==> src/rtl/tlc_pkg.sv <==
// Shared definitions for the parametrised traffic light controller.
//   LT_RED/LT_YELLOW/LT_GREEN : 2-bit signal head encoding
//   phase_e                   : FSM state type; codes are visible on the phase port
//   t_or_1                    : maps a zero duration to one tick
package tlc_pkg;

    localparam logic [1:0] LT_RED    = 2'b00;
    localparam logic [1:0] LT_YELLOW = 2'b01;
    localparam logic [1:0] LT_GREEN  = 2'b10;

    typedef enum logic [3:0] {
        AR_A  = 4'd0,
        NS_LT = 4'd1,
        NS_G  = 4'd2,
        NS_Y  = 4'd3,
        AR_B  = 4'd4,
        WALK  = 4'd5,
        EW_LT = 4'd6,
        EW_G  = 4'd7,
        EW_Y  = 4'd8,
        EMERG = 4'd9
    } phase_e;

    // A phase must last at least one tick, so a zero duration becomes one.
    function automatic int unsigned t_or_1(input int unsigned x);
        if (x == 32'd0) begin
            t_or_1 = 32'd1;
        end else begin
            t_or_1 = x;
        end
    endfunction

endpackage

==> src/rtl/tlc_phase_timer.sv <==
// Phase down-counter for the traffic light controller.
//   clk, reset : clock and asynchronous active-low reset
//   tick       : count enable
//   load       : reload with load_val (takes priority over counting)
//   load_val   : duration of the phase being entered, in ticks
//   done       : last tick of the current phase (count==1 and tick)
module tlc_phase_timer #(
    parameter int unsigned      CNT_W   = 8,
    parameter logic [CNT_W-1:0] RST_VAL = CNT_W'(1)
) (
    input  logic             clk,
    input  logic             reset,
    input  logic             tick,
    input  logic             load,
    input  logic [CNT_W-1:0] load_val,
    output logic             done
);

    logic [CNT_W-1:0] cnt_r;

    // Counter: reload on phase entry, otherwise count down on tick, holding at zero.
    always_ff @(posedge clk or negedge reset) begin
        if (!reset) begin
            cnt_r <= RST_VAL;
        end else if (load) begin
            cnt_r <= load_val;
        end else if (tick && (cnt_r != CNT_W'(0))) begin
            cnt_r <= cnt_r - CNT_W'(1);
        end else begin
            cnt_r <= cnt_r;
        end
    end

    assign done = tick && (cnt_r == CNT_W'(1));

endmodule

==> src/rtl/traffic_light_ctrl_param.sv <==
// Four-way intersection controller with timed phases, demand-driven
// protected lefts, a latched pedestrian walk phase and optional emergency
// preemption (enabled by defining EMERG_PREEMPT_EN).
//   clk, reset            : clock and asynchronous active-low reset
//   tick                  : phase-timer enable; state only advances on tick
//   ns_left_req/ew_left_req : left-turn demand levels
//   ped_req               : pedestrian button, latched internally
//   emerg_req/emerg_dir   : preemption request and direction (0=NS, 1=EW)
//   ns_light/ew_light     : signal heads (00 red, 01 yellow, 10 green)
//   ns_left/ew_left       : protected-left arrows
//   ped_walk              : walk indication
//   phase                 : current state code
module traffic_light_ctrl_param
    import tlc_pkg::*;
#(
    parameter int unsigned CNT_W    = 8,
    parameter int unsigned GREEN_T  = 20,
    parameter int unsigned YELLOW_T = 4,
    parameter int unsigned LEFT_T   = 8,
    parameter int unsigned ALLRED_T = 2,
    parameter int unsigned WALK_T   = 10
) (
    input  logic       clk,
    input  logic       reset,
    input  logic       tick,
    input  logic       ns_left_req,
    input  logic       ew_left_req,
    input  logic       ped_req,
    input  logic       emerg_req,
    input  logic       emerg_dir,
    output logic [1:0] ns_light,
    output logic [1:0] ew_light,
    output logic       ns_left,
    output logic       ew_left,
    output logic       ped_walk,
    output logic [3:0] phase
);

    localparam logic [CNT_W-1:0] GREEN_L  = CNT_W'(t_or_1(GREEN_T));
    localparam logic [CNT_W-1:0] YELLOW_L = CNT_W'(t_or_1(YELLOW_T));
    localparam logic [CNT_W-1:0] LEFT_L   = CNT_W'(t_or_1(LEFT_T));
    localparam logic [CNT_W-1:0] ALLRED_L = CNT_W'(t_or_1(ALLRED_T));
    localparam logic [CNT_W-1:0] WALK_L   = CNT_W'(t_or_1(WALK_T));

    phase_e           state_r;
    phase_e           state_next_s;
    logic [CNT_W-1:0] load_val_s;
    logic             load_s;
    logic             done_s;
    logic             emerg_s;
    logic             preempt_s;
    logic             ped_latch_r;
    logic             enter_walk_s;
    logic             emerg_dir_r;
    logic             emerg_exit_r;
    logic             dir_next_s;
    logic [1:0]       ns_light_s;
    logic [1:0]       ew_light_s;
    logic             ns_left_s;
    logic             ew_left_s;
    logic             ped_walk_s;

`ifdef EMERG_PREEMPT_EN
    assign emerg_s = emerg_req;
`else
    // Preemption is compiled out; the request input is deliberately unused.
    logic unused_emerg_s;
    assign unused_emerg_s = emerg_req;
    assign emerg_s        = 1'b0;
`endif

    // Preemption only acts on tick edges so that tick=0 freezes everything.
    assign preempt_s    = tick && emerg_s;
    assign load_s       = (state_next_s != state_r);
    assign enter_walk_s = (state_next_s == WALK) && (state_r != WALK);
    assign phase        = state_r;

    tlc_phase_timer #(
        .CNT_W   (CNT_W),
        .RST_VAL (ALLRED_L)
    ) u_timer (
        .clk      (clk),
        .reset    (reset),
        .tick     (tick),
        .load     (load_s),
        .load_val (load_val_s),
        .done     (done_s)
    );

    // Next-state selection.
    always_comb begin
        state_next_s = state_r;
        case (state_r)
            AR_A: begin
                if (done_s) begin
                    if (emerg_s)          state_next_s = EMERG;
                    else if (ns_left_req) state_next_s = NS_LT;
                    else                  state_next_s = NS_G;
                end else begin
                    state_next_s = state_r;
                end
            end
            NS_LT: begin
                if (preempt_s)   state_next_s = AR_B;
                else if (done_s) state_next_s = NS_G;
                else             state_next_s = state_r;
            end
            NS_G: begin
                if (preempt_s || done_s) state_next_s = NS_Y;
                else                     state_next_s = state_r;
            end
            NS_Y: begin
                // After an NS emergency hold the yellow returns to the start of the cycle.
                if (done_s) state_next_s = emerg_exit_r ? AR_A : AR_B;
                else        state_next_s = state_r;
            end
            AR_B: begin
                if (done_s) begin
                    if (emerg_s)          state_next_s = EMERG;
                    else if (ped_latch_r) state_next_s = WALK;
                    else if (ew_left_req) state_next_s = EW_LT;
                    else                  state_next_s = EW_G;
                end else begin
                    state_next_s = state_r;
                end
            end
            WALK: begin
                if (preempt_s)   state_next_s = AR_B;
                else if (done_s) state_next_s = ew_left_req ? EW_LT : EW_G;
                else             state_next_s = state_r;
            end
            EW_LT: begin
                if (preempt_s)   state_next_s = AR_A;
                else if (done_s) state_next_s = EW_G;
                else             state_next_s = state_r;
            end
            EW_G: begin
                if (preempt_s || done_s) state_next_s = EW_Y;
                else                     state_next_s = state_r;
            end
            EW_Y: begin
                if (done_s) state_next_s = AR_A;
                else        state_next_s = state_r;
            end
            EMERG: begin
                if (tick && !emerg_s) state_next_s = emerg_dir_r ? EW_Y : NS_Y;
                else                  state_next_s = state_r;
            end
            default: state_next_s = AR_A;
        endcase
    end

    // Duration loaded into the timer for the state being entered.
    always_comb begin
        load_val_s = ALLRED_L;
        case (state_next_s)
            NS_LT, EW_LT: load_val_s = LEFT_L;
            NS_G,  EW_G:  load_val_s = GREEN_L;
            NS_Y,  EW_Y:  load_val_s = YELLOW_L;
            WALK:         load_val_s = WALK_L;
            default:      load_val_s = ALLRED_L;
        endcase
    end

    // Output decode of the upcoming state so outputs change with the state register.
    always_comb begin
        ns_light_s = LT_RED;
        ew_light_s = LT_RED;
        ns_left_s  = 1'b0;
        ew_left_s  = 1'b0;
        ped_walk_s = 1'b0;
        if ((state_next_s == EMERG) && (state_r != EMERG)) begin
            dir_next_s = emerg_dir;
        end else begin
            dir_next_s = emerg_dir_r;
        end
        case (state_next_s)
            NS_LT: ns_left_s  = 1'b1;
            NS_G:  ns_light_s = LT_GREEN;
            NS_Y:  ns_light_s = LT_YELLOW;
            WALK:  ped_walk_s = 1'b1;
            EW_LT: ew_left_s  = 1'b1;
            EW_G:  ew_light_s = LT_GREEN;
            EW_Y:  ew_light_s = LT_YELLOW;
            EMERG: begin
                if (dir_next_s) ew_light_s = LT_GREEN;
                else            ns_light_s = LT_GREEN;
            end
            default: ns_light_s = LT_RED;
        endcase
    end

    // State, emergency bookkeeping and registered outputs.
    always_ff @(posedge clk or negedge reset) begin
        if (!reset) begin
            state_r      <= AR_A;
            emerg_dir_r  <= 1'b0;
            emerg_exit_r <= 1'b0;
            ns_light     <= LT_RED;
            ew_light     <= LT_RED;
            ns_left      <= 1'b0;
            ew_left      <= 1'b0;
            ped_walk     <= 1'b0;
        end else begin
            state_r     <= state_next_s;
            emerg_dir_r <= dir_next_s;
            // Remember that the coming yellow ends an emergency hold.
            if ((state_r == EMERG) && (state_next_s != EMERG)) begin
                emerg_exit_r <= 1'b1;
            end else if (((state_r == NS_Y) || (state_r == EW_Y)) && load_s) begin
                emerg_exit_r <= 1'b0;
            end else begin
                emerg_exit_r <= emerg_exit_r;
            end
            ns_light <= ns_light_s;
            ew_light <= ew_light_s;
            ns_left  <= ns_left_s;
            ew_left  <= ew_left_s;
            ped_walk <= ped_walk_s;
        end
    end

    // Pedestrian latch: a new press wins over the clear on WALK entry.
    always_ff @(posedge clk or negedge reset) begin
        if (!reset) begin
            ped_latch_r <= 1'b0;
        end else begin
            ped_latch_r <= ped_req || (ped_latch_r && !enter_walk_s);
        end
    end

endmodule

==> config.mk <==
export PLATFORM = ihp-sg13g2
export DESIGN_NAME = traffic_light_ctrl_param
export DESIGN_NICKNAME = d
export VERILOG_FILES = /design/src/rtl/tlc_pkg.sv /design/src/rtl/tlc_phase_timer.sv /design/src/rtl/traffic_light_ctrl_param.sv
export SDC_FILE = /design/constraint.sdc
export NUM_CORES = 1
export LEC_CHECK = 0
export CORE_MARGIN = 24
export CORE_UTILIZATION = 40
export DETAILED_ROUTE_END_ITERATION = 12
export DONT_BUFFER_PORTS = 1
export PLACE_DENSITY = 0.57
export SYNTH_ARGS = -nofsm -noshare
export SYNTH_HDL_FRONTEND = slang
export SYNTH_SLANG_ARGS = --single-unit
==> constraint.sdc <==
create_clock -name clk -period 2.6 [get_ports clk]
set_clock_uncertainty 0.2 [all_clocks]
set_input_delay 0.65 -clock clk [delete_from_list [all_inputs] [get_ports clk]]
set_output_delay 0.65 -clock clk [all_outputs]
set_load 0.01 [all_outputs]
==> ihp-sg13g2_excerpts/config.mk <==
# Excerpt of ihp-sg13g2/config.mk
# The design's config.mk overrides what is set with ?=.
export DONT_USE_CELLS += \
sg13g2_lgcp_1 \
sg13g2_sighold \
sg13g2_slgcp_1 \
sg13g2_dfrbp_2
export IO_PLACER_V ?= Metal2
export IO_PLACER_H ?= Metal3
export MIN_ROUTING_LAYER    ?= Metal2
export MAX_ROUTING_LAYER    ?= Metal5
==> ihp-sg13g2_excerpts/tech.lef <==
# Excerpt of ihp-sg13g2/lef/sg13g2_tech.lef
LAYER Metal1
  TYPE ROUTING ;
  DIRECTION HORIZONTAL ;
  PITCH 0.42 ;
  WIDTH 0.16 ;
END Metal1
LAYER Metal2
  TYPE ROUTING ;
  DIRECTION VERTICAL ;
  PITCH 0.48 ;
  WIDTH 0.20 ;
END Metal2
LAYER Metal3
  TYPE ROUTING ;
  DIRECTION HORIZONTAL ;
  PITCH 0.42 ;
  WIDTH 0.20 ;
END Metal3
LAYER Metal4
  TYPE ROUTING ;
  DIRECTION VERTICAL ;
  PITCH 0.48 ;
  WIDTH 0.20 ;
END Metal4
LAYER Metal5
  TYPE ROUTING ;
  DIRECTION HORIZONTAL ;
  PITCH 0.42 ;
  WIDTH 0.20 ;
END Metal5
# Excerpt of ihp-sg13g2/lef/sg13g2_stdcell.lef
SITE CoreSite
  CLASS CORE ;
  SIZE 0.48 BY 3.78 ;
END CoreSite
==> ihp-sg13g2_excerpts/setRC.tcl <==
# Excerpt of ihp-sg13g2/setRC.tcl
# kohm/um and pF/um, for estimates until the routed wires are extracted.
set_layer_rc -layer Metal2 -resistance 2.53519E-03 -capacitance 1.69121E-04
set_layer_rc -layer Metal3 -resistance 1.54329E-03 -capacitance 1.82832E-04
set_layer_rc -layer Metal4 -resistance 6.31424E-04 -capacitance 1.66454E-04
set_layer_rc -layer Metal5 -resistance 6.84051E-04 -capacitance 8.57431E-05
set_wire_rc -signal -resistance 2.07259E-03 -capacitance 1.73072E-04
set_wire_rc -clock -resistance 2.48603E-03 -capacitance 1.44812E-04
==> ihp-sg13g2_excerpts/cells.lib <==
/* Excerpt of the cell library that the flow read, with its values unchanged. Cells: for some kinds
   of gate, the type with the most instances after synthesis of run 1. It also covers part of the
   worst setup path after layout of run 1. Some of that path's arcs have their delay table, with
   only the index points near the path's slews and loads. Further tables are examples, with their
   first few index points only. Other cells, attributes and tables are omitted. */
/* ihp-sg13g2/lib/sg13g2_stdcell_typ_1p20V_25C.lib */
library (sg13g2_stdcell_typ_1p20V_25C) {
  delay_model : table_lookup;
  capacitive_load_unit (1,pf);
  leakage_power_unit : "1pW";
  time_unit : "1ns";
  voltage_unit : "1V";
  nom_temperature : 25;
  nom_voltage : 1.2;
  operating_conditions (sg13g2_stdcell_typ_1p20V_25C) {
    process : 1;
    temperature : 25;
    voltage : 1.2;
  }
  lu_table_template (TIMING_DELAY_7x7ds1) {
    variable_1 : input_net_transition;
    variable_2 : total_output_net_capacitance;
  }
  power_lut_template (passive_POWER_7x1ds1) {
    variable_1 : input_transition_time;
  }
  cell (sg13g2_a21oi_1) {
    area : 9.072;
    cell_leakage_power : 114.477;
    pin (Y) {
      direction : "output";
      function : "!((A1*A2)+B1)";
      max_capacitance : 0.3;
    }
    pin (A1) {
      direction : "input";
      capacitance : 0.00301392;
      rise_capacitance : 0.00298592;
      fall_capacitance : 0.00304192;
    }
    pin (A2) {
      direction : "input";
      capacitance : 0.00304949;
      rise_capacitance : 0.00309582;
      fall_capacitance : 0.00300316;
    }
    pin (B1) {
      direction : "input";
      capacitance : 0.00287829;
      rise_capacitance : 0.0029488;
      fall_capacitance : 0.00280779;
    }
  }
  cell (sg13g2_buf_1) {
    area : 7.2576;
    pin (X) {
      direction : "output";
      function : "A";
      max_capacitance : 0.3;
      timing () {
        related_pin : "A";
        timing_sense : positive_unate;
        timing_type : combinational;
        cell_fall (TIMING_DELAY_7x7ds1) {
          index_1 ("0.3294, 0.6408, 1.263");
          index_2 ("0.001, 0.0234");
          values ( \
            "0.132725, 0.194589", \
            "0.16867, 0.237272", \
            "0.212305, 0.292907" \
          );
        }
      }
    }
    pin (A) {
      direction : "input";
      capacitance : 0.00226339;
      rise_capacitance : 0.00229273;
      fall_capacitance : 0.00223405;
    }
  }
  cell (sg13g2_dfrbpq_1) {
    area : 48.9888;
    cell_leakage_power : 510.516;
    pin (Q) {
      direction : "output";
      function : "IQ";
      max_capacitance : 0.3;
    }
    pin (CLK) {
      direction : "input";
      capacitance : 0.00276968;
      rise_capacitance : 0.00296935;
      fall_capacitance : 0.00253673;
      internal_power () {
        rise_power (passive_POWER_7x1ds1) {
          index_1 ("0.0186, 0.0966");
          values ( \
            "0.0110468, 0.0106605" \
          );
        }
      }
    }
    pin (D) {
      direction : "input";
      capacitance : 0.00141962;
      rise_capacitance : 0.00140953;
      fall_capacitance : 0.00142972;
    }
    pin (RESET_B) {
      direction : "input";
      capacitance : 0.00508666;
      rise_capacitance : 0.00509659;
      fall_capacitance : 0.00507838;
    }
    ff (IQ,IQN) {
      clear : "RESET_B'";
      clocked_on : "CLK";
      next_state : "D";
    }
  }
  cell (sg13g2_inv_1) {
    area : 5.4432;
    cell_leakage_power : 63.0032;
    pin (Y) {
      direction : "output";
      function : "!(A)";
      max_capacitance : 0.3;
    }
    pin (A) {
      direction : "input";
      capacitance : 0.00286745;
      rise_capacitance : 0.0029192;
      fall_capacitance : 0.00281571;
    }
  }
  cell (sg13g2_nand2_1) {
    area : 7.2576;
    pin (Y) {
      direction : "output";
      function : "!(A*B)";
      max_capacitance : 0.3;
      timing () {
        related_pin : "A";
        timing_sense : negative_unate;
        timing_type : combinational;
        cell_fall (TIMING_DELAY_7x7ds1) {
          index_1 ("0.0186, 0.0966, 0.174");
          index_2 ("0.001, 0.0234");
          values ( \
            "0.0301493, 0.124142", \
            "0.0529312, 0.165599", \
            "0.0657727, 0.201198" \
          );
        }
      }
    }
    pin (A) {
      direction : "input";
      capacitance : 0.00288593;
      rise_capacitance : 0.00292764;
      fall_capacitance : 0.00284422;
    }
    pin (B) {
      direction : "input";
      capacitance : 0.00297812;
      rise_capacitance : 0.00309603;
      fall_capacitance : 0.0028602;
    }
  }
  cell (sg13g2_nor2_1) {
    area : 7.2576;
    cell_leakage_power : 82.9235;
    pin (Y) {
      direction : "output";
      function : "!(A+B)";
      max_capacitance : 0.3;
    }
    pin (A) {
      direction : "input";
      capacitance : 0.00304068;
      rise_capacitance : 0.00301218;
      fall_capacitance : 0.00306918;
    }
    pin (B) {
      direction : "input";
      capacitance : 0.00291906;
      rise_capacitance : 0.00299277;
      fall_capacitance : 0.00284534;
    }
  }
  cell (sg13g2_nor3_1) {
    area : 9.072;
    pin (Y) {
      direction : "output";
      function : "!(A+B+C)";
      max_capacitance : 0.3;
      timing () {
        related_pin : "B";
        timing_sense : negative_unate;
        timing_type : combinational;
        cell_rise (TIMING_DELAY_7x7ds1) {
          index_1 ("0.0186, 0.0966");
          index_2 ("0.001, 0.0234");
          values ( \
            "0.0713288, 0.270165", \
            "0.0964829, 0.298894" \
          );
        }
      }
    }
    pin (A) {
      direction : "input";
      capacitance : 0.00301098;
      rise_capacitance : 0.00297013;
      fall_capacitance : 0.00305182;
    }
    pin (B) {
      direction : "input";
      capacitance : 0.00302226;
      rise_capacitance : 0.00301265;
      fall_capacitance : 0.00303188;
    }
    pin (C) {
      direction : "input";
      capacitance : 0.00289876;
      rise_capacitance : 0.00297618;
      fall_capacitance : 0.00282134;
    }
  }
  cell (sg13g2_or4_1) {
    area : 14.5152;
    pin (X) {
      direction : "output";
      function : "(A+B+C+D)";
      max_capacitance : 0.3;
      timing () {
        related_pin : "D";
        timing_sense : positive_unate;
        timing_type : combinational;
        cell_fall (TIMING_DELAY_7x7ds1) {
          index_1 ("0.0186, 0.0966, 0.174");
          index_2 ("0.0234, 0.039");
          values ( \
            "0.227439, 0.269335", \
            "0.253652, 0.295168", \
            "0.278023, 0.319844" \
          );
        }
      }
    }
    pin (A) {
      direction : "input";
      capacitance : 0.00258785;
      rise_capacitance : 0.00260102;
      fall_capacitance : 0.00257468;
    }
    pin (B) {
      direction : "input";
      capacitance : 0.00249715;
      rise_capacitance : 0.00253225;
      fall_capacitance : 0.00246206;
    }
    pin (C) {
      direction : "input";
      capacitance : 0.00246439;
      rise_capacitance : 0.00251537;
      fall_capacitance : 0.00241342;
    }
    pin (D) {
      direction : "input";
      capacitance : 0.00238229;
      rise_capacitance : 0.00248657;
      fall_capacitance : 0.00227801;
    }
  }
}
**Yosys cells after proc, flatten, opt, wreduce, memory -nomap -nowiden**

Index checks and enable logic that the tools add are counted.

- Register bits after elaboration: 22
- Word-level logic and storage cells: 79

- Add/sub/neg operators: 1
- Equality and inequality tests: 22
- Mux-type cells: 29
- Reduce and logical (&&, ||, !) cells: 17

Operators by type and width:

| kind | count |
|---|---|
| 2-to-1 mux 4 bit | 11 |
| case mux 4 bit (10 select lines) | 1 |
| == test 4 x 3 -> 1 bit (second input constant) | 7 |
| case mux 5 bit (4 select lines) | 1 |
| == test 4 x 2 -> 1 bit (second input constant) | 4 |
| == test 4 bit (second input constant) | 4 |
| 2-to-1 mux 8 bit | 2 |
| case mux 2 bit (3 select lines) | 2 |
| == test 4 x 1 -> 1 bit (second input constant) | 2 |
| == test 8 x 1 -> 1 bit (second input constant) | 1 |
| 2-to-1 mux 2 bit | 4 |
| != test 4 bit (second input constant) | 2 |
| nonzero test 8 bit | 1 |
| subtractor 8 x 1 -> 8 bit (second input constant) | 1 |
| logical AND 1 bit | 7 |
| 2-to-1 mux 1 bit | 7 |
| OR reduction 2 bit | 3 |
| zero test 4 bit | 1 |
| != test 4 x 3 -> 1 bit (second input constant) | 1 |
| != test 4 bit | 1 |
| nonzero test 2 bit | 2 |
| 2-to-1 mux 3 bit | 1 |
| logical OR 1 bit | 2 |
| zero test 1 bit | 1 |

**Depth between registers and ports, before layout**

Gate-level depths: netlist of run 1.

- Depth after elaboration: 9
- Depth in mapped cells: 10
- Mapped depth without buffers: 7

**Hierarchy**

Synthesis of run 1 repeated with hierarchy kept, for this count alone.

- Cell total of the unflattened synthesis: 139
- Area total of the unflattened synthesis: 2264.1 µm²

Modules (own cells, without submodules):

| module | instances | cells an instance | area each (µm²) |
|---|---|---|---|
| traffic_light_ctrl_param | 1 | 86 | 1417.0 |
| tlc_phase_timer | 1 | 53 | 847.2 |

**Least setup slack after synthesis of run 1**

OpenSTA, ideal clock, no wires.

- Kind: input to register
- From: in tick
- To: reg u_timer.cnt_r[3]
- Arrival: 1744 ps
- Data required time: 2282 ps
- Path slack: 538 ps
- Cell stages on the path: 9
- Path buffers: 2
- Path through: nand2_1 -> or4_1 -> buf_4 -> and2_1 -> nor4_2 -> xnor2_1 -> nand3_1 -> buf_4 -> mux2_1

- Cells in the longest elaborated chain, start to end: 7

RTL lines:

| element | RTL line | RTL |
|---|---|---|
| from (decl) | traffic_light_ctrl_param.sv:25 | `input logic tick,` |
| logical AND 1 bit | tlc_phase_timer.sv:34 | `assign done = tick && (cnt_r == CNT_W'(1));` |
| 2-to-1 mux 4 bit (tied with other cells) | traffic_light_ctrl_param.sv:142 | `if (done_s) state_next_s = AR_A;` |
| case mux 4 bit (10 select lines) | traffic_light_ctrl_param.sv:93 | `case (state_r)` |
| == test 4 bit (tied with other cells) | traffic_light_ctrl_param.sv:156 | `case (state_next_s)` |
| OR reduction 2 bit | traffic_light_ctrl_param.sv:156 |  |
| case mux 5 bit (4 select lines) | traffic_light_ctrl_param.sv:156 |  |
| 2-to-1 mux 8 bit | tlc_phase_timer.sv:25 | `end else if (load) begin` |
| to (signal assigned) | tlc_phase_timer.sv:26 | `cnt_r <= load_val;` |
| to (signal assigned) | tlc_phase_timer.sv:28 | `cnt_r <= cnt_r - CNT_W'(1);` |
| to (signal assigned) | tlc_phase_timer.sv:30 | `cnt_r <= cnt_r;` |
| to (decl) | tlc_phase_timer.sv:19 | `logic [CNT_W-1:0] cnt_r;` |

Several ways; a longest one is shown, not always the timed one.
A chain may end at the register's enable or synchronous reset.

**Worst setup path after layout of run 1**

- From: in tick
- To: reg u_timer.cnt_r[7]

- Cells in the longest elaborated chain, start to end: 5

RTL lines:

| element | RTL line | RTL |
|---|---|---|
| logical AND 1 bit | tlc_phase_timer.sv:34 |  |
| 2-to-1 mux 4 bit (tied with other cells) | traffic_light_ctrl_param.sv:142 |  |
| case mux 4 bit (10 select lines) | traffic_light_ctrl_param.sv:93 |  |
| != test 4 bit | traffic_light_ctrl_param.sv:74 | `assign load_s = (state_next_s != state_r);` |
| 2-to-1 mux 8 bit or nonzero test 2 bit (tied branches) | n/a |  |

Several ways; a longest one is shown, not always the timed one.

**The excerpt's cells in the synthesized netlist of run 1**

Instances and area:

| library cell | count | area of all instances (µm²) |
|---|---|---|
| dfrbpq_1 | 21 | 1028.8 |
| inv_1 | 12 | 65.3 |
| a21oi_1 | 11 | 99.8 |
| nor2_1 | 11 | 79.8 |
| nor3_1 | 8 | 72.6 |
| nand2_1 | 3 | 21.8 |
| or4_1 | 1 | 14.5 |
| types not in the excerpt (22) | 67 | 789.2 |
| total | 134 | 2171.8 |

**Cell delays on the worst setup path of the routed design of run 1**

Loads are pin plus wire capacitance. Wire resistance can move a delay away from a plain table lookup.

- Kind: input to register
- Arrival at the input port: 0.6500 ns

Arcs:

| library cell | timing arc | edges | input wire delay (ns) | input transition (ns) | fanout | output load (pF) | arc delay (ns) | arrival at the output (ns) |
|---|---|---|---|---|---|---|---|---|
| nand2_1 | A to Y | rise to fall | 0.0005 | 0.0010 | 3 | 0.0110 | 0.0649 | 0.7153 |
| or4_1 | D to X | fall to fall | 0.0001 | 0.0759 | 7 | 0.0284 | 0.2597 | 0.9751 |
| nor4_1 | C to Y | fall to rise | 0.0006 | 0.1185 | 1 | 0.0076 | 0.2058 | 1.1814 |
| nor4_2 | B to Y | rise to fall | 0.0001 | 0.1867 | 2 | 0.0139 | 0.1069 | 1.2884 |
| xnor2_1 | B to Y | fall to rise | 0.0003 | 0.0686 | 1 | 0.0054 | 0.0926 | 1.3813 |
| nand3_1 | C to Y | rise to fall | 0.0000 | 0.0969 | 7 | 0.0466 | 0.3624 | 1.7437 |
| buf_1 | A to X | fall to fall | 0.0006 | 0.3942 | 3 | 0.0111 | 0.1687 | 1.9131 |
| nor3_1 | B to Y | fall to rise | 0.0000 | 0.0525 | 1 | 0.0027 | 0.0975 | 2.0106 |

- Arrival: 2.0106 ns
- Data required time: 2.4558 ns
- Path slack: 0.4452 ns

==> results of run 1 <==
## registers in the layout (all words and copies together), names as in the netlist
name,cells
u_timer.cnt_r,8
phase,4
ew_light,2
ns_light,2
emerg_exit_r,1
ew_left,1
ns_left,1
ped_latch_r,1
ped_walk,1
## metal layers
| layer | vias to the layer above | global-route usage, % | part of all wire, % |
|---|---|---|---|
| Metal1 | 492 | - | - |
| Metal3 | 24 | 6.55 | 49 |
| Metal2 | 461 | 9.41 | 49 |
| Metal4 | 0 | 0 | 2.6 |
| Metal5 | - | 0 | 0 |
## power by group
| part | switching (W) | internal (W) |
|---|---|---|
| Sequential | 0.0000674 | 0.000578 |
| Clock | 0.0000723 | 0.0000743 |
| Combinational | 0.000227 | 0.000199 |
## cell type report
class	count	area (um^2)
fillers	308	2780
flip-flops and latches	21	1030
multi-input cells	94	983
clock buffers	5	72.6
inverters	13	72.6
repair buffers	6	43.5
clock inverters	3	16.3
## logic make-up (layout without fill, tap and decap cells)
family          Yosys count  after routing  share of synthesized area (%)
compound gates           23             23                           10.4
mux                       5              5                           4.18
flops                    21             21                           47.4
buf+inv                  19             27                           7.35
xor+xnor                  7              7                           4.68
simple gates             59             59                           26.0
## path summary, 6_finish.rpt
| path | end | startpoint | slack (ns) |
|---|---|---|---|
| worst max register to register | u_timer.cnt_r[7] | u_timer.cnt_r[1] | 0.52 |
| min in group asynchronous | emerg_exit_r | reset | 0.35 |
| worst max-delay path | u_timer.cnt_r[7] | tick | 0.45 |
| max in group asynchronous | ew_light[1] | reset | 1.81 |
| worst min register to register | u_timer.cnt_r[7] | u_timer.cnt_r[7] | 0.08 |
| worst min-delay path | u_timer.cnt_r[7] | u_timer.cnt_r[7] | 0.08 |
## cell usage in the layout (no fill, tap or decap), types with 4 or more instances in the layout
cell type / count
a21oi_1: 11
inv_1: 15
nand3_1: 6
o21ai_1: 7
buf_4: 5
buf_1: 6
mux2_1: 5
xnor2_1: 6
dfrbpq_1: 21
nand2b_1: 9
nor3_1: 8
nor4_1: 4
nor2_1: 11
## stage by stage
step | cell area (um^2) | setup slack (ns)
6_report | 2220 | 0.445
5_1_grt | 2220 | 0.332
4_1_cts | 2220 | 0.461
3_5_place_dp | 2130 | 0.265
3_3_place_gp | 2130 | 0.304
2_1_floorplan | 2170 | 0.538
## critical path: stages
cell and delay (ns):
nand2_1 0.06, or4_1 0.26, nor4_1 0.21, nor4_2 0.11, xnor2_1 0.09, nand3_1 0.36, buf_1 0.17, nor3_1 0.10
==> summary.md, run 1 <==
| Metric | Value |
|---|---|
| Status | finished clean |
| WL/cell | 26.7 um |
| Post-Route Utilization | around 44% |
| Depth of the worst register-to-register path | 8 |
| Antenna diode count | 0 |
| Synth-to-layout area growth | 2.09% |
| First-pass GRT wire length | ~6300 um |
| Slew @ Worst Pin | ~0.39 ns |
| Die Wd | ~120 um |
| Vias per Instance | about 7 |
| Endpoint class of the critical path | flop |
| Setup TNS | 0 ns |
| DRT iter0 DRCs | 76 |
| Non-Filler Instances | 142 |
| N_taps | 0 |
| Die height | approximately 120 um |
| IO Port Bufs | 0 |
| Synth area leaders | dfrbpq_1, a21oi_1, mux2_1 |
| Num Clock Sinks | 21 |
| Overflow after GRT | 0 |
| Unique masters post-synth | 29 |
| Most common cell in the netlist | dfrbpq_1 |
| Worst vdd ir | 1050 uV |
| Synth Register Bits | 21 |
| Worst hold path depth | 2 |
| Yosys top cell area share | between 40% and 50% |
| Final Hold Fails | 0 |
| FP Rows | 18 |
| Share of layout cells above drive strength 1 | between 6 and 7% |
| Die area | roughly 0.015 mm^2 |
| WL Metal2 | ~1800 um |
| Syn_area_per_cell | approximately 16 um^2 |
| Initial core utilization | 43.5% |
| Final slew viol count | 0 |
| RSZ-0062 raised after global routing | false |
| Placed cell count | 134 |
| Clock latency on the worst-skew pair | roughly 0.19 ns |
| Initial antenna violation count | 0 |
| Synthesized area | around 0.0022 mm^2 |
| Setup Buffers After CTS | 0 |
| DRT Pass-1 Iters | 4 |
| Max Clock Freq | roughly 0.46 GHz |
| CTS tree | done |
| Post-synth top area cell | dfrbpq_1 |
| CP required | 2.46 ns |
| Hold Crit Class | reg2reg |
| CP Class | in2reg |
| Layout net count | approximately 150 |
| Fin Hold WS | around 0.077 ns |
| Hpwl dp | around 2800 um |
| Final setup vio count | 0 |
| Routability cong. | between 0.4 and 0.5 |
| Root Buffer | buf_4 |
| Number of routed nets with antenna violations | 0 |
| Clock slew at reported path FFs | around 0.04 ns |
| Core Region | ~0.0050 mm^2 |
| Synth cell count leaders | dfrbpq_1, inv_1, a21oi_1, nor2_1, nand2b_1 |
| CTS H-tree lvls | 2 |
| Total GRT Usage | just under 4% |
| Crit Path Max Fanout | 7 |
| Syn Inst Count | 134 |
| Leakage | 181 nW |
| Pwr Density | between 500 and 600 mW/mm^2 |
| Post-synthesis sequential area ratio | 47.4% |
| Final period utilization | around 83% |
| Yosys warning count | 1 |
| Total Power | around 0.0012 W |
| Vias in the first global route | 1,003 |
| Net Count, Synth | around 140 |
| Clk buf depth | 2 |
| Ports | 19 |
| Slew margin rel. | between 80% and 90% |
| Final WL | roughly 3800 um |
| Worst setup SP type | input pin |
| Min Tclk post-route | approximately 2.2 ns |
| Max Cap Violations | 0 |
| Routed Metal3 length | around 1800 um |
| Num CTS Buffers | 5 |
| Hold_buf cts | 0 |
| DRC violations left | 0 |
| Max-fanout violation count | 0 |
| Routed vias | 977 |
| Metal4 wire length | a little under 100 um |
| CP arrival | approximately 2 ns |
| Largest net degree at the start of global routing | 22 |
| Main synth FF type | dfrbpq_1 |
| PostCTS Resize Cnt | 0 |
Note: power is estimated with default switching activity, not from simulation.
==> inputs of run 2 (changes only) <==
--- a/config.mk
+++ b/config.mk
@@ -5,6 +5,7 @@
 export SDC_FILE = /design/constraint.sdc
 export NUM_CORES = 1
 export LEC_CHECK = 0
+export ABC_AREA = 1
 export CORE_MARGIN = 24
 export CORE_UTILIZATION = 40
 export DETAILED_ROUTE_END_ITERATION = 12
==> constraint.sdc (replaced) <==
create_clock -name clk -period 2.1 [get_ports clk]
set_clock_uncertainty 0.2 [all_clocks]
set_input_delay 0.525 -clock clk [delete_from_list [all_inputs] [get_ports clk]]
set_output_delay 0.525 -clock clk [all_outputs]
set_load 0.01 [all_outputs]
==> summary.md, run 2 <==
| Metric | Value |
|---|---|
| Synth Register Bits | 21 (unchanged) |
| DRT Pass-1 Iters | 4 (unchanged) |
| Hold wc startpoint | u_timer.cnt_r[7] |
| DRT iter0 DRCs | 36 (-53%) |
| IO Port Bufs | 0 (unchanged) |
| Max-fanout violation count | 0 (unchanged) |
| Post-synthesis sequential area ratio | 44.1% (-3.3 points) |
| Setup TNS | 0 ns (unchanged) |
| Delay-heaviest family, CP | simple AND/OR/NAND/NOR gates |
| Clock slew at reported path FFs | 0.04 ns (about the same) |
| Num CTS Buffers | 5 (unchanged) |
| Metal4 wire length | 49 um (-51%) |
| Overflow after GRT | 0 (unchanged) |
| Hpwl dp | 3350 um (+19%) |
| Die Wd | 124 um (+2.2%) |
| Share of layout cells above drive strength 1 | 9.64% (+3.3 points) |
| Syn Inst Count | 181 (+35%) |
| Synth-to-layout area growth | 7.00% |
| Final period utilization | between 90 and 100% |
| Most common cell in the netlist | nand2_1 |
| Largest net degree at the start of global routing | 22 (unchanged) |
| N_taps | 0 (unchanged) |
| Worst reg2reg path startpoint | u_timer.cnt_r[4] |
| CP Class | in2reg |
| Crit path cell chain | nand2_2, nor3_2, nand2_2, a21oi_1, nor2b_1, nand2_2, buf_1, nand3_1, nand2_1, nor2_1, nand2_1, nand2_1, a21oi_1 |
| Core Region | 0.00548 mm^2 (+9.7%) |
| Layout net count | 204 (+37%) |
| Filler cells | 356 (+16%) |
| PostCTS Resize Cnt | 0 (unchanged) |
| Vias in the first global route | 1,120 (+12%) |
| Worst vdd ir | 3420 uV (+230%) |
| Clock latency on the worst-skew pair | 0.19 ns (about the same) |
| CP max stage delay | 0.14 ns (-0.22 ns) |
| Hold_buf cts | 0 (unchanged) |
| Synth area leaders | dfrbpq_1, nand2_1, nor2_1 |
| Routability cong. | 0.492 (+6.5%) |
| Leakage | 192 nW (+5.9%) |
| Buffers and inverters on the worst path | 1 (unchanged) |
| Most frequent cells in the layout | nand2_1, inv_1, nor2_1 |
| CTS H-tree lvls | 2 (unchanged) |
| Initial core utilization | 42.6% (-0.90 points) |
| Final setup vio count | 0 (unchanged) |
| Clk buf depth | 2 (unchanged) |
| DRC violations left | 0 (unchanged) |
| Num Clock Sinks | 21 (unchanged) |
| Net Count, Synth | 189 (+33%) |
| WL Metal2 | 2080 um (+13%) |
| Register with the most flip-flops | u_timer.cnt_r |
| Final WL | 4060 um (+7.1%) |
| Start point of the critical path | tick |
| Total GRT Usage | 3.94% (+0.035 points) |
| Root Buffer | buf_4 |
| Yosys top cell area share | 44.1% (-3.3 points) |
| Unique masters post-synth | 19 (-34%) |
| Leading cell type in the layout, fill and taps excluded | nand2_1 |
| Slowest CP cell | nand2_2 |
| First-pass GRT wire length | 6840 um (+8.5%) |
| Max Cap Violations | 0 (unchanged) |
| Crit Path Max Fanout | 7 (unchanged) |
| Ports | 19 (unchanged) |
| Initial antenna violation count | 0 (unchanged) |
| Routed Metal3 length | 1930 um (+4.6%) |
| Max reg flops | 8 (unchanged) |
| Hold Crit Class | reg2reg |
| Worst setup SP type | input pin |
| WL/cell | 20.6 um (-23%) |
| Final slew viol count | 0 (unchanged) |
| Die area | 0.0155 mm^2 (+4.5%) |
| Post-synth top area cell | dfrbpq_1 |
| CP required | 1.97 ns (-0.49 ns) |
| Total Power | 0.00162 W (+33%) |
| Antenna diode count | 0 (unchanged) |
| Synth cell count leaders | nand2_1, inv_1, nor2_1, dfrbpq_1, nand3_1 |
| Setup Buffers After CTS | 0 (unchanged) |
| Synthesized area | 0.00233 mm^2 (+7.4%) |
| FP Rows | 19 (+1) |
| Slew margin rel. | 84.9% (+0.65 points) |
| Slew @ Worst Pin | 0.378 ns (-0.0162 ns) |
| CTS tree | done |
| Post-Route Utilization | 45.5% (+1.2 points) |
| Die height | 124 um (+2.2%) |
| Endpoint class of the critical path | flop |
| CP arrival | 1.77 ns (-0.24 ns) |
| RSZ-0062 raised after global routing | false |
| Final Hold Fails | 0 (unchanged) |
| Number of routed nets with antenna violations | 0 (unchanged) |
| Max Clock Freq | 0.526 GHz |
| Main synth FF type | dfrbpq_1 |
| Routed vias | 1,106 (+13%) |
| Pwr Density | 649 mW/mm^2 (+18%) |
| Min Tclk post-route | between 1.5 and 2 ns |
| Yosys warning count | 1 (unchanged) |
| Syn_area_per_cell | 12.9 um^2 (-20%) |
| Vias per Instance | 5.61 (-18%) |
| Status | finished clean |
## run 2: cell types whose count changed in the layout (fill, tap and decap cells not counted), moves of 5 or more
cell and change:
nand2_1 +35, nor2_1 +15, inv_1 +14, nand3_1 +7
nand2_2 +6, mux2_1 -5, nor3_1 -5
## run 2: final timing paths
check,end,slack [ns],cells past startpoint
max in group asynchronous,ns_left,1.44,0
setup / recovery,u_timer.cnt_r[1],0.20,13
hold / removal,u_timer.cnt_r[7],0.09,2
min in group asynchronous,u_timer.cnt_r[1],0.23,0
setup reg to reg,u_timer.cnt_r[1],0.22,14
hold reg to reg,u_timer.cnt_r[7],0.09,2
## run 2: metrics by stage
stage	area, um^2	setup WS (ns)	instances	hold slack [ns]
2_1_floorplan	2330	0.134	181	0.0703
6_report	2500	0.200	197	0.0944
5_1_grt	2500	0.0146	197	0.128
3_5_place_dp	2410	0.0166	189	0.0834
3_3_place_gp	2410	0.0407	189	0.0799
4_1_cts	2500	0.222	197	0.0959
## run 2: layout make-up
type	count	area, um^2	share of cell area [%]
clock inverters	3	16.3	0.654
clock buffers	5	72.6	2.91
repair buffers	8	74.4	2.98
multi-input cells	131	1140	45.7
flip-flops and latches	21	1030	41.2
inverters	29	163	6.54
## run 2: cells by family after synthesis
family	Yosys count	share of synthesized area, %
XOR/XNOR	6	3.73
AND/OR/NAND/NOR	101	35.6
flip-flops	21	44.1
buffers and inverters	29	7.00
AO/OA/AOI/OAI	24	9.56
## run 2: report_power, final
part	switching, W	total, W	internal (W)
logic	0.000400	0.000658	0.000259
clock network	0.0000841	0.000176	0.0000918
registers	0.0000776	0.000786	0.000709
total	0.000562	0.00162	0.00106
## run 2: metal layers
metal / part of all wire, % / GRT usage [%]
Metal3: 48 / 6.59
Metal5: 0 / 0
Metal4: 1.2 / 0
Metal2: 51 / 9.51
## run 2: worst register-to-register path, stage delays in order (launching register included)
cell and delay (ns):
dfrbpq_1 0.22, nor2_2 0.07, nand2_2 0.08, inv_1 0.12
nand2_2 0.14, a21oi_1 0.13, nor2b_1 0.14, nand2_2 0.10
buf_1 0.12, nand3_1 0.07, nand2_1 0.09, nor2_1 0.10
nand2_1 0.06, nand2_1 0.06, a21oi_1 0.06
